--- src/rtl/keypad_pkg.sv ---
// rtl/keypad_pkg.sv - shared types, code map and scan classifier for the keypad scanner
package keypad_pkg;

   typedef enum logic [1:0] {
      ST_IDLE         = 2'd0,
      ST_PRESS_WAIT   = 2'd1,
      ST_HELD         = 2'd2,
      ST_RELEASE_WAIT = 2'd3
   } state_t;

   typedef enum logic [1:0] {
      CLS_NONE   = 2'd0,
      CLS_SINGLE = 2'd1,
      CLS_MULTI  = 2'd2
   } scan_class_t;

   typedef struct packed {
      scan_class_t cls;
      logic [3:0]  code;
   } scan_result_t;

   // Entry 4*row+col; rows top to bottom: 1 2 3 A / 4 5 6 B / 7 8 9 C / E 0 F D
   localparam logic [15:0][3:0] KEY_CODE_MAP = {
      4'hD, 4'hF, 4'h0, 4'hE,
      4'hC, 4'h9, 4'h8, 4'h7,
      4'hB, 4'h6, 4'h5, 4'h4,
      4'hA, 4'h3, 4'h2, 4'h1
   };

   // Counts pressed switches in a full snapshot; code is meaningful only for CLS_SINGLE
   function automatic scan_result_t classify_scan(input logic [15:0] snap);
      scan_result_t res;
      logic [4:0]   hits;
      res.cls  = CLS_NONE;
      res.code = 4'h0;
      hits     = 5'd0;
      for (int i = 0; i < 16; i++) begin
         if (snap[i[3:0]]) begin
            hits     = hits + 5'd1;
            res.code = KEY_CODE_MAP[i[3:0]];
         end
      end
      if (hits == 5'd1) begin
         res.cls = CLS_SINGLE;
      end else if (hits > 5'd1) begin
         res.cls = CLS_MULTI;
      end
      return res;
   endfunction

endpackage

--- src/rtl/sync_2ff.sv ---
// rtl/sync_2ff.sv - two-flop synchronizer for asynchronous inputs
module sync_2ff #(
   parameter int WIDTH = 1
) (
   input  logic             clk,
   input  logic             reset,
   input  logic [WIDTH-1:0] d,
   output logic [WIDTH-1:0] q
);

   logic [WIDTH-1:0] meta_q, meta_d;
   logic [WIDTH-1:0] sync_q, sync_d;

   // Shift the raw input through two stages to settle metastability
   always_comb begin
      meta_d = d;
      sync_d = meta_q;
   end

   // Stage registers; cleared on reset
   always_ff @(posedge clk or posedge reset) begin
      if (reset) begin
         meta_q <= '0;
         sync_q <= '0;
      end else begin
         meta_q <= meta_d;
         sync_q <= sync_d;
      end
   end

   assign q = sync_q;

endmodule

--- src/rtl/keypad_scanner.sv ---
// rtl/keypad_scanner.sv - 4x4 matrix keypad scanner with debounce and one-deep key holding register
module keypad_scanner
   import keypad_pkg::*;
#(
   parameter int SCAN_DIV       = 50000,
   parameter int DEBOUNCE_SCANS = 4
) (
   input  logic       clk,
   input  logic       reset,
   input  logic [3:0] rows,
   output logic [3:0] cols,
   output logic [3:0] key,
   output logic       key_valid,
   input  logic       key_ready,
   output logic       key_held,
   output logic       overrun
);

   localparam int              TW         = (SCAN_DIV > 1) ? $clog2(SCAN_DIV) : 1;
   localparam int              CW         = $clog2(DEBOUNCE_SCANS + 1);
   localparam logic [TW-1:0]   TIMER_LAST = TW'(SCAN_DIV - 1);
   localparam logic [CW-1:0]   COUNT_LAST = CW'(DEBOUNCE_SCANS);

   logic [3:0]    rows_sync;
   logic [TW-1:0] timer_q, timer_d;
   logic [1:0]    col_q, col_d;
   logic [3:0]    cols_q, cols_d;
   logic [15:0]   snap_q, snap_d;
   logic          sample;
   logic          scan_done;
   scan_result_t  scan_res;

   state_t        state_q, state_d;
   logic [CW-1:0] count_q, count_d;
   logic [3:0]    cand_q, cand_d;
   logic [3:0]    key_q, key_d;
   logic          key_valid_q, key_valid_d;
   logic          key_held_q, key_held_d;
   logic          overrun_q, overrun_d;
   logic          accept;

   sync_2ff #(.WIDTH(4)) u_row_sync (
      .clk   (clk),
      .reset (reset),
      .d     (rows),
      .q     (rows_sync)
   );

   // Column timing and snapshot capture; classification sees the snapshot including this sample
   always_comb begin
      sample    = (timer_q == TIMER_LAST);
      scan_done = sample && (col_q == 2'd3);
      timer_d   = sample ? '0 : timer_q + 1'b1;
      col_d     = sample ? col_q + 2'd1 : col_q;
      cols_d    = ~(4'b0001 << col_d);
      snap_d    = snap_q;
      if (sample) begin
         for (int r = 0; r < 4; r++) begin
            snap_d[{r[1:0], col_q}] = ~rows_sync[r];
         end
      end
      scan_res = classify_scan(snap_d);
   end

   // Scan timing registers
   always_ff @(posedge clk or posedge reset) begin
      if (reset) begin
         timer_q <= '0;
         col_q   <= 2'd0;
         cols_q  <= 4'b1110;
         snap_q  <= '0;
      end else begin
         timer_q <= timer_d;
         col_q   <= col_d;
         cols_q  <= cols_d;
         snap_q  <= snap_d;
      end
   end

   // Debounce transitions once per completed scan, plus key handoff to the consumer
   always_comb begin
      state_d     = state_q;
      count_d     = count_q;
      cand_d      = cand_q;
      accept      = 1'b0;
      key_d       = key_q;
      key_valid_d = key_valid_q;
      overrun_d   = overrun_q;

      if (scan_done) begin
         case (state_q)
            ST_IDLE: begin
               if (scan_res.cls == CLS_SINGLE) begin
                  state_d = ST_PRESS_WAIT;
                  cand_d  = scan_res.code;
                  count_d = CW'(1);
               end
            end
            ST_PRESS_WAIT: begin
               if (scan_res.cls == CLS_SINGLE) begin
                  if (scan_res.code == cand_q) begin
                     if ((count_q + 1'b1) >= COUNT_LAST) begin
                        state_d = ST_HELD;
                        count_d = '0;
                        accept  = 1'b1;
                     end else begin
                        count_d = count_q + 1'b1;
                     end
                  end else begin
                     cand_d  = scan_res.code;
                     count_d = CW'(1);
                  end
               end else begin
                  state_d = ST_IDLE;
                  count_d = '0;
               end
            end
            ST_HELD: begin
               if (scan_res.cls == CLS_NONE) begin
                  state_d = ST_RELEASE_WAIT;
                  count_d = CW'(1);
               end
            end
            ST_RELEASE_WAIT: begin
               if (scan_res.cls == CLS_NONE) begin
                  if ((count_q + 1'b1) >= COUNT_LAST) begin
                     state_d = ST_IDLE;
                     count_d = '0;
                  end else begin
                     count_d = count_q + 1'b1;
                  end
               end else begin
                  state_d = ST_HELD;
                  count_d = '0;
               end
            end
            default: begin
               state_d = ST_IDLE;
               count_d = '0;
            end
         endcase
      end

      // A fresh press may replace a code only when the slot is free or being drained now
      if (accept) begin
         if (!key_valid_q || key_ready) begin
            key_d       = cand_q;
            key_valid_d = 1'b1;
         end else begin
            overrun_d = 1'b1;
         end
      end else if (key_valid_q && key_ready) begin
         key_valid_d = 1'b0;
      end

      key_held_d = (state_d == ST_HELD) || (state_d == ST_RELEASE_WAIT);
   end

   // Debounce FSM state and registered outputs
   always_ff @(posedge clk or posedge reset) begin
      if (reset) begin
         state_q     <= ST_IDLE;
         count_q     <= '0;
         cand_q      <= 4'h0;
         key_q       <= 4'h0;
         key_valid_q <= 1'b0;
         key_held_q  <= 1'b0;
         overrun_q   <= 1'b0;
      end else begin
         state_q     <= state_d;
         count_q     <= count_d;
         cand_q      <= cand_d;
         key_q       <= key_d;
         key_valid_q <= key_valid_d;
         key_held_q  <= key_held_d;
         overrun_q   <= overrun_d;
      end
   end

   assign cols      = cols_q;
   assign key       = key_q;
   assign key_valid = key_valid_q;
   assign key_held  = key_held_q;
   assign overrun   = overrun_q;

endmodule

--- config.mk ---
export PLATFORM = asap7
export DESIGN_NAME = keypad_scanner
export DESIGN_NICKNAME = d
export VERILOG_FILES = /design/src/rtl/keypad_pkg.sv /design/src/rtl/sync_2ff.sv /design/src/rtl/keypad_scanner.sv
export SDC_FILE = /design/constraint.sdc
export NUM_CORES = 1
export LEC_CHECK = 0
export BUFFER_PORTS_ARGS = -buffer_cell BUFx2_ASAP7_75t_R
export CAP_MARGIN = 20
export CORE_ASPECT_RATIO = 0.7
export CORE_MARGIN = 1.2
export CORE_UTILIZATION = 30
export CORNER = BC
export CTS_CLUSTER_DIAMETER = 20
export DETAILED_ROUTE_END_ITERATION = 7
export PLACE_DENSITY_LB_ADDON = 0.08
export SLEW_MARGIN = 20
export SYNTH_ARGS = -nofsm -noshare
export SYNTH_HDL_FRONTEND = slang
export SYNTH_SLANG_ARGS = --single-unit
--- constraint.sdc ---
# times in ps, capacitances in fF
create_clock -name clk -period 1883 [get_ports clk]
set_input_delay 0 -clock clk [delete_from_list [all_inputs] [get_ports clk]]
set_output_delay 0 -clock clk [all_outputs]
set_load 2 [all_outputs]
==> impl_metrics.toml, run 1 <==
[yosys]
synth_area_per_cell_um2 = 0.1386
ys_ff_latch = 60
yosysSeqAreaShare = 0.3870
synthDistinctLibCells = 48
yosys.area.top_type_share = 0.3870
synthesis.area_um2 = 58.77
synth_largest_area_cell = "DFFASRHQNx1"
synthCells = 424
synthTopCellsByArea = "DFFASRHQNx1 (39%), INVx1 (4.9%), XNOR2x2 (4.9%)"
yosysWarnings = 1
synth_ff_type = "DFFASRHQNx1"
async_reset_ff_frac = 1.000

[timing]
hold_ws_ps = -22.29
clock_skew_ps = 2.737
fmax_mhz = 1280
maxSlewHeadroom = 0.1011
fin_tns_setup_ps = 0
tightest_slew_ps = 287.7
fin_crit_sh = 0.4150
hold_viol = 13
drv_slew = 0
setup_violations = 0
rsz0062_at_grt = "no"
finalCriticalPeriod_ps = 781.5

[final_layout]
fin_util = 0.3517
drive_gt1_frac = 0.3225
diodes = 0
fin_nets = 531
fillers = 937
areaGrowthSynthToFinish_pct = 13.22

[outcome]
violations = "negative hold slack"
outcome = "complete, but fails checks"

[cts]
cts_tree = "done"
clkTransAtPathRegs_ps = 16
clk_latency_ps = 48
cts_sinks = 60
htree_levels = 3
cts_resized = 0
cts-root-buf = "BUFx4"
ctsLongestPathBuffers = 2
cts_made_buffers = 9

[pwr]
p_leak_nw = 37.92
power_uw = 71.90
vdd_drop_max_uv = 470.1
power.density_nw_per_um2 = 1081

[worst_hold_path]
min_path_type = "in -> async"

[route]
drc = 0
drtPass1Iterations = 4
drtIter0Drc = 105
viasPerCell = 7.136
vias = 4317
ant_nets = 0
wire_per_inst_um = 2.134
routed_wl_um = 1291

[place]
io_buffers = 17
gp_congestion = 0.5536
place_hpwl_um = 972.1

[setup_path]
path_max_fanout = 9
cp-start-kind = "register"
cp.required_ps = 1917
crit_type = "reg -> reg"
crit_arrival_ps = 815
end_kind = "register"
r2r_setup_slack_ps = 1101

[floorplan]
core.rowCount = 42
die_y_um = 14.11
fp.coreArea_um2 = 189.2
start_util = 0.3106
die_w_um = 19.13
io_pins = 18
dieArea_um2 = 269.9

[global_route]
grtUsageTotal = 0.06025
grt_pass1_vias = 3768
grt_pass1_wl_um = 2020
grt_overflow = 0
grt_max_degree = 61

[job]
drv_cap = 0
## final timing paths
path / cells after the start / end / from
setup / recovery: 24 / key[0]$_DFFE_PP0P_ / timer_q[1]$_DFF_PP0_
hold / removal: 2 / state_q[0]$_DFF_PP0_ / reset
setup reg to reg: 24 / key[0]$_DFFE_PP0P_ / timer_q[1]$_DFF_PP0_
hold reg to reg: 1 / u_row_sync.q[1]$_DFF_PP0_ / u_row_sync.meta_q[1]$_DFF_PP0_
max in group asynchronous: 2 / cols[1]$_DFF_PP1_ / reset
min in group clk: 6 / key_valid$_DFFE_PP0P_ / key_ready
## synthesized netlist by cell type (2+ instances only)
| cell type | count |
|---|---|
| AND5x1 | 16 |
| AO221x1 | 2 |
| AOI21x1 | 5 |
| AND2x2 | 26 |
| NAND2x1 | 17 |
| AOI22x1 | 3 |
| AO22x1 | 2 |
| XNOR2x2 | 18 |
| BUFx2 | 5 |
| NAND3x1 | 2 |
| AND3x1 | 13 |
| OR3x1 | 14 |
| INVx2 | 5 |
| OR2x2 | 10 |
| BUFx6f | 8 |
| FAx1 | 7 |
| INVx1 | 66 |
| NOR3x1 | 3 |
| BUFx3 | 4 |
| AO32x1 | 4 |
| XOR2x2 | 3 |
| MAJx2 | 4 |
| AND4x1 | 10 |
| AO21x1 | 23 |
| OR4x1 | 12 |
| OA31x2 | 2 |
| OAI21x1 | 10 |
| OAI22x1 | 2 |
| OR4x2 | 6 |
| DFFASRHQNx1 | 60 |
| AOI211x1 | 2 |
| OA211x2 | 10 |
| OA21x2 | 17 |
| OR5x1 | 11 |
| NOR2x1 | 9 |
## cell type report
class,count,area (um2),share of cell area
Timing Repair Buffer,40,2.916,0.04382
Tie cell,60,2.624,0.03944
Multi-Input combinational cell,271,30.47,0.4579
Clock buffer,12,1.458,0.02191
Sequential cell,60,22.74,0.3418
Clock inverter,3,0.2333,0.003506
Tap cell,84,2.449,0.03681
Inverter,75,3.645,0.05478
## cells by family after synthesis
family,after synthesis,synth area share
AOI/OAI and AO/OA,86,0.1704
adders and majority gates,11,0.03324
xor gates and xnor gates,21,0.05731
DFF,60,0.3870
buffers and inverters,92,0.09377
and+or+nand+nor,153,0.2575
other,1,0.0007442
## routing by layer
| metal | part of all wire | vias to the layer above | global-route usage | wire length, um |
|---|---|---|---|---|
| M7 | 0 | - | 0 | 0 |
| M6 | 0 | 0 | 0 | 0 |
| M5 | 0.017 | 0 | 0.01399 | 22 |
| M4 | 0.073 | 24 | 0.01997 | 94 |
| M3 | 0.42 | 229 | 0.09967 | 539 |
| M2 | 0.49 | 2469 | 0.1633 | 634 |
| M1 | - | 1595 | - | - |
## cells in the final DEF (no fill, tap or decap), drive strengths merged, types with 2 or more instances in the layout
| master | count |
|---|---|
| TIEHI | 60 |
| OA21 | 17 |
| AO221 | 2 |
| INV | 78 |
| AND5 | 16 |
| NOR2 | 9 |
| OR5 | 11 |
| MAJ | 4 |
| OAI22 | 2 |
| NOR3 | 3 |
| FA | 7 |
| AOI211 | 2 |
| AO21 | 23 |
| XNOR2 | 18 |
| OR3 | 16 |
| BUF | 52 |
| OAI21 | 10 |
| AND2 | 26 |
| NAND2 | 17 |
| AND4 | 11 |
| OA31 | 2 |
| AO32 | 4 |
| AOI22 | 3 |
| AND3 | 14 |
| DFFASRHQN | 60 |
| OR4 | 18 |
| AOI21 | 5 |
| OR2 | 10 |
| XOR2 | 3 |
| OA211 | 10 |
| AO22 | 2 |
| NAND3 | 2 |
## state kept, by name (all words and copies together) (netlist names)
signal	cells
snap_q	16
timer_q	16
cand_q	4
cols	4
key	4
u_row_sync.meta_q	4
u_row_sync.q	4
col_q	2
count_q	2
key_held	1
key_valid	1
overrun	1
state_q	1
## stage by stage
| step | std cells | setup WS (ps) | area (um2) |
|---|---|---|---|
| 6_report | 605 | 1101 | 66.54 |
| 4_1_cts | 605 | 1103 | 66.54 |
| 3_3_place_gp | 567 | 1119 | 63.18 |
| 3_5_place_dp | 567 | 1107 | 63.18 |
| 5_1_grt | 605 | 1069 | 66.54 |
| 2_1_floorplan | 483 | 1161 | 61.35 |
## power breakdown
| group | total, mW | switching (mW) | internal, mW |
|---|---|---|---|
| clock | 0.0384 | 0.0184 | 0.0200 |
| sequential | 0.0298 | 0.000218 | 0.0296 |
| combinational | 0.00368 | 0.00258 | 0.00108 |
## worst max-delay path, stage by stage, from the launching register on
cell,delay [ps]
DFFASRHQNx1,55
OR4x2,43
OR5x1,51
OR5x1,46
AOI21x1,18
XNOR2x2,25
XNOR2x2,27
XNOR2x2,23
XNOR2x2,28
FAx1,44
INVx1,21
FAx1,35
INVx1,16
FAx1,38
INVx1,16
FAx1,32
INVx1,18
FAx1,59
OA211x2,45
AOI221x1,18
OA211x2,23
AND2x2,22
NAND2x1,16
NOR3x1,19
OA21x2,21
## timing repair
item	CTS	global route
setup buffers	0	0
hold endpoints to repair	6	0
endpoints found under the setup margin	0	0
hold buffers	23	0
Note: power is estimated with default switching activity, not from simulation.
==> run 2, diff against run 1 <==
==> constraint.sdc (replaced) <==
# times in ps, capacitances in fF
create_clock -name clk -period 670 [get_ports clk]
set_input_delay 0 -clock clk [delete_from_list [all_inputs] [get_ports clk]]
set_output_delay 0 -clock clk [all_outputs]
set_load 2 [all_outputs]
==> run 2 against run 1 <==
Compared with the run above:
- the flow finishes with violations (negative hold slack, negative setup slack)
- critical path depth up 1
- clock skew up 0.96 ps
- design area up 8.6%
- via count up 5.6%
- worst setup slack worse by 1100 ps
- sequential power rose to 2.8 times the previous value
- flip-flop and latch count unchanged
- core utilization up 3.0 points
- count of clock-buffer cells in the layout up 1
- wire length up 6.0%
- critical endpoint is now cand_q[0]$_DFFE_PP0P_
- largest power group unchanged
- highest routed layer is now M6
==> impl_metrics.toml, run 2 (synthesis gave the netlist of run 1 again) <==
[place]
place_hpwl_um = 1049
placed_cell_area_um2 = 68.23
io_buffers = 17
gp_congestion = 0.5624

[setup_path]
crit_arrival_ps = 737
path_max_fanout = 5
r2r_setup_slack_ps = -34
cp-start-kind = "register"
crit_type = "reg -> reg"
rr_endpoint = "cand_q[0]$_DFFE_PP0P_"
end_kind = "register"
cp.required_ps = 704
critPathLaunch = "timer_q[0]$_DFF_PP0_"
timing.rr.start = "timer_q[0]$_DFF_PP0_"
r2r_cells = 25

[job]
drv_cap = 0

[route]
wl_m4_um = 92
vias = 4557
wl_m3_um = 541
ant_nets = 0
wl_m2_um = 708
drtPass1Iterations = 4
drtIter0Drc = 87
viasPerCell = 6.853
routed_wl_um = 1369
wire_per_inst_um = 2.059
drc = 0

[pwr]
p_seq_frac = 0.409
p_leak_nw = 46.27
p_int_uw = 144.0
combPwrFrac = 0.051
clkPwrFrac = 0.541
p_sw_uw = 60.69
power.density_nw_per_um2 = 2834
vdd_drop_max_uv = 1321
switching_share = 0.2964

[cts]
cts_tree = "done"
ctsLongestPathBuffers = 2
htree_levels = 3
clk_latency_ps = 48
cts_sinks = 60
cts-root-buf = "BUFx4"
cts_made_buffers = 9
clkTransAtPathRegs_ps = 15

[final_layout]
layout_commonest_cell = "INVx1"
mostFrequentLayoutCells = "INVx1 (64), DFFASRHQNx1 (60), TIEHIx1 (60)"
fillers = 935
diodes = 0
drive_gt1_frac = 0.4028
areaGrowthSynthToFinish_pct = 22.92
post-route-cell-area_um2 = 72.24
largest_registers = "snap_q (16), timer_q (16)"
fin_nets = 590

[floorplan]
die_y_um = 14.11
start_util = 0.3106
die_w_um = 19.13
dieArea_um2 = 269.9
core.rowCount = 42
io_pins = 18
fp.coreArea_um2 = 189.2

[global_route]
grt_overflow = 0
grt_max_degree = 61
grtUsageTotal = 0.06431
grt_pass1_wl_um = 2165
grt_pass1_vias = 4051

[outcome]
outcome = "complete, but fails checks"
violations = "negative hold slack, negative setup slack"

[timing]
drv_slew = 0
fmax_mhz = 1421
hold_ws_ps = -9.199
maxSlewHeadroom = 0.2392
hold_viol = 15
finalCriticalPeriod_ps = 703.5
rsz0062_at_grt = "yes"
fin_tns_setup_ps = -405.0
clock_skew_ps = 3.697
fin_crit_sh = 1.050
setup_violations = 14
setup_ws_ps = -33.54
tightest_slew_ps = 243.5

[worst_hold_path]
min_path_type = "in -> async"
==> run 2: worst max path at each step <==
stage | end | slack, ps
2_1_floorplan | cand_q[0]$_DFFE_PP0P_ | -47
3_5_place_dp | cand_q[0]$_DFFE_PP0P_ | -36
6_report | cand_q[0]$_DFFE_PP0P_ | -34
4_1_cts | count_q[0]$_DFFE_PP0P_ | -36
3_3_place_gp | cand_q[0]$_DFFE_PP0P_ | -25
5_1_grt | count_q[0]$_DFFE_PP0P_ | -59
==> run 2: power groups by stage <==
stage | clock network (mW) | logic (mW) | registers (mW)
after floorplan | 0 | 0.00598 | 0.0858
after global placement | 0 | 0.00756 | 0.0860
after detailed placement | 0 | 0.00759 | 0.0860
after CTS | 0.114 | 0.0103 | 0.0837
after global routing | 0.118 | 0.0113 | 0.0837
final | 0.111 | 0.0104 | 0.0837
==> run 2: routing by layer <==
layer | vias to the layer above | share of wire | global-route usage
M7 | - | 0 | 0
M6 | 0 | 0.0015 | 0.001388
M5 | 2 | 0.018 | 0.01445
M4 | 24 | 0.067 | 0.02011
M3 | 185 | 0.40 | 0.09819
M2 | 2632 | 0.52 | 0.1843
M1 | 1714 | - | -
==> run 2: timing repair <==
action                     in CTS  in global routing
hold buffers                   23                  0
hold endpoints to repair        6                  0
setup buffers                   3                  2
setup endpoints to repair      14                 14
gates resized for setup         2                  2
pin swaps                      11                  5
==> run 2: per-stage QoR <==
stage | power [mW] | hold WS (ps) | worst slack (ps) | util | std cells
after CTS | 0.2080 | 0.5577 | -35.95 | 0.3805 | 663
after floorplan | 0.09180 | -9.972 | -46.79 | - | 483
after global placement | 0.09354 | 1.203 | -25.07 | 0.3606 | 621
final | 0.2047 | -9.199 | -33.54 | 0.3818 | 665
after global routing | 0.2129 | 0.8291 | -59.26 | 0.3818 | 665
after detailed placement | 0.09357 | 1.119 | -36.24 | 0.3606 | 621
==> run 2: final cells by class <==
| class | count | area, um2 | share of cell area |
|---|---|---|---|
| Clock inverter | 3 | 0.2187 | 0.003027 |
| Timing Repair Buffer | 99 | 8.136 | 0.1126 |
| Multi-Input combinational cell | 271 | 30.87 | 0.4272 |
| Tap cell | 84 | 2.449 | 0.03391 |
| Clock buffer | 13 | 1.531 | 0.02119 |
| Inverter | 75 | 3.674 | 0.05086 |
| Tie cell | 60 | 2.624 | 0.03633 |
| Sequential cell | 60 | 22.74 | 0.3148 |
==> run 2: critical path: stages, from the launching register on <==
cell	delay [ps]
DFFASRHQNx1	44
OR4x2	34
OR5x1	37
OR5x1	37
OAI21x1	11
INVx1	12
XNOR2x2	22
XNOR2x2	26
XNOR2x2	23
XNOR2x2	29
FAx1	39
INVx1	20
FAx1	33
INVx1	16
FAx1	39
INVx1	18
FAx1	32
INVx1	18
FAx1	43
OA211x2	26
AOI221x1	16
OA211x2	38
AND4x1	17
OA211x2	26
OA31x2	20
AOI21x1	9
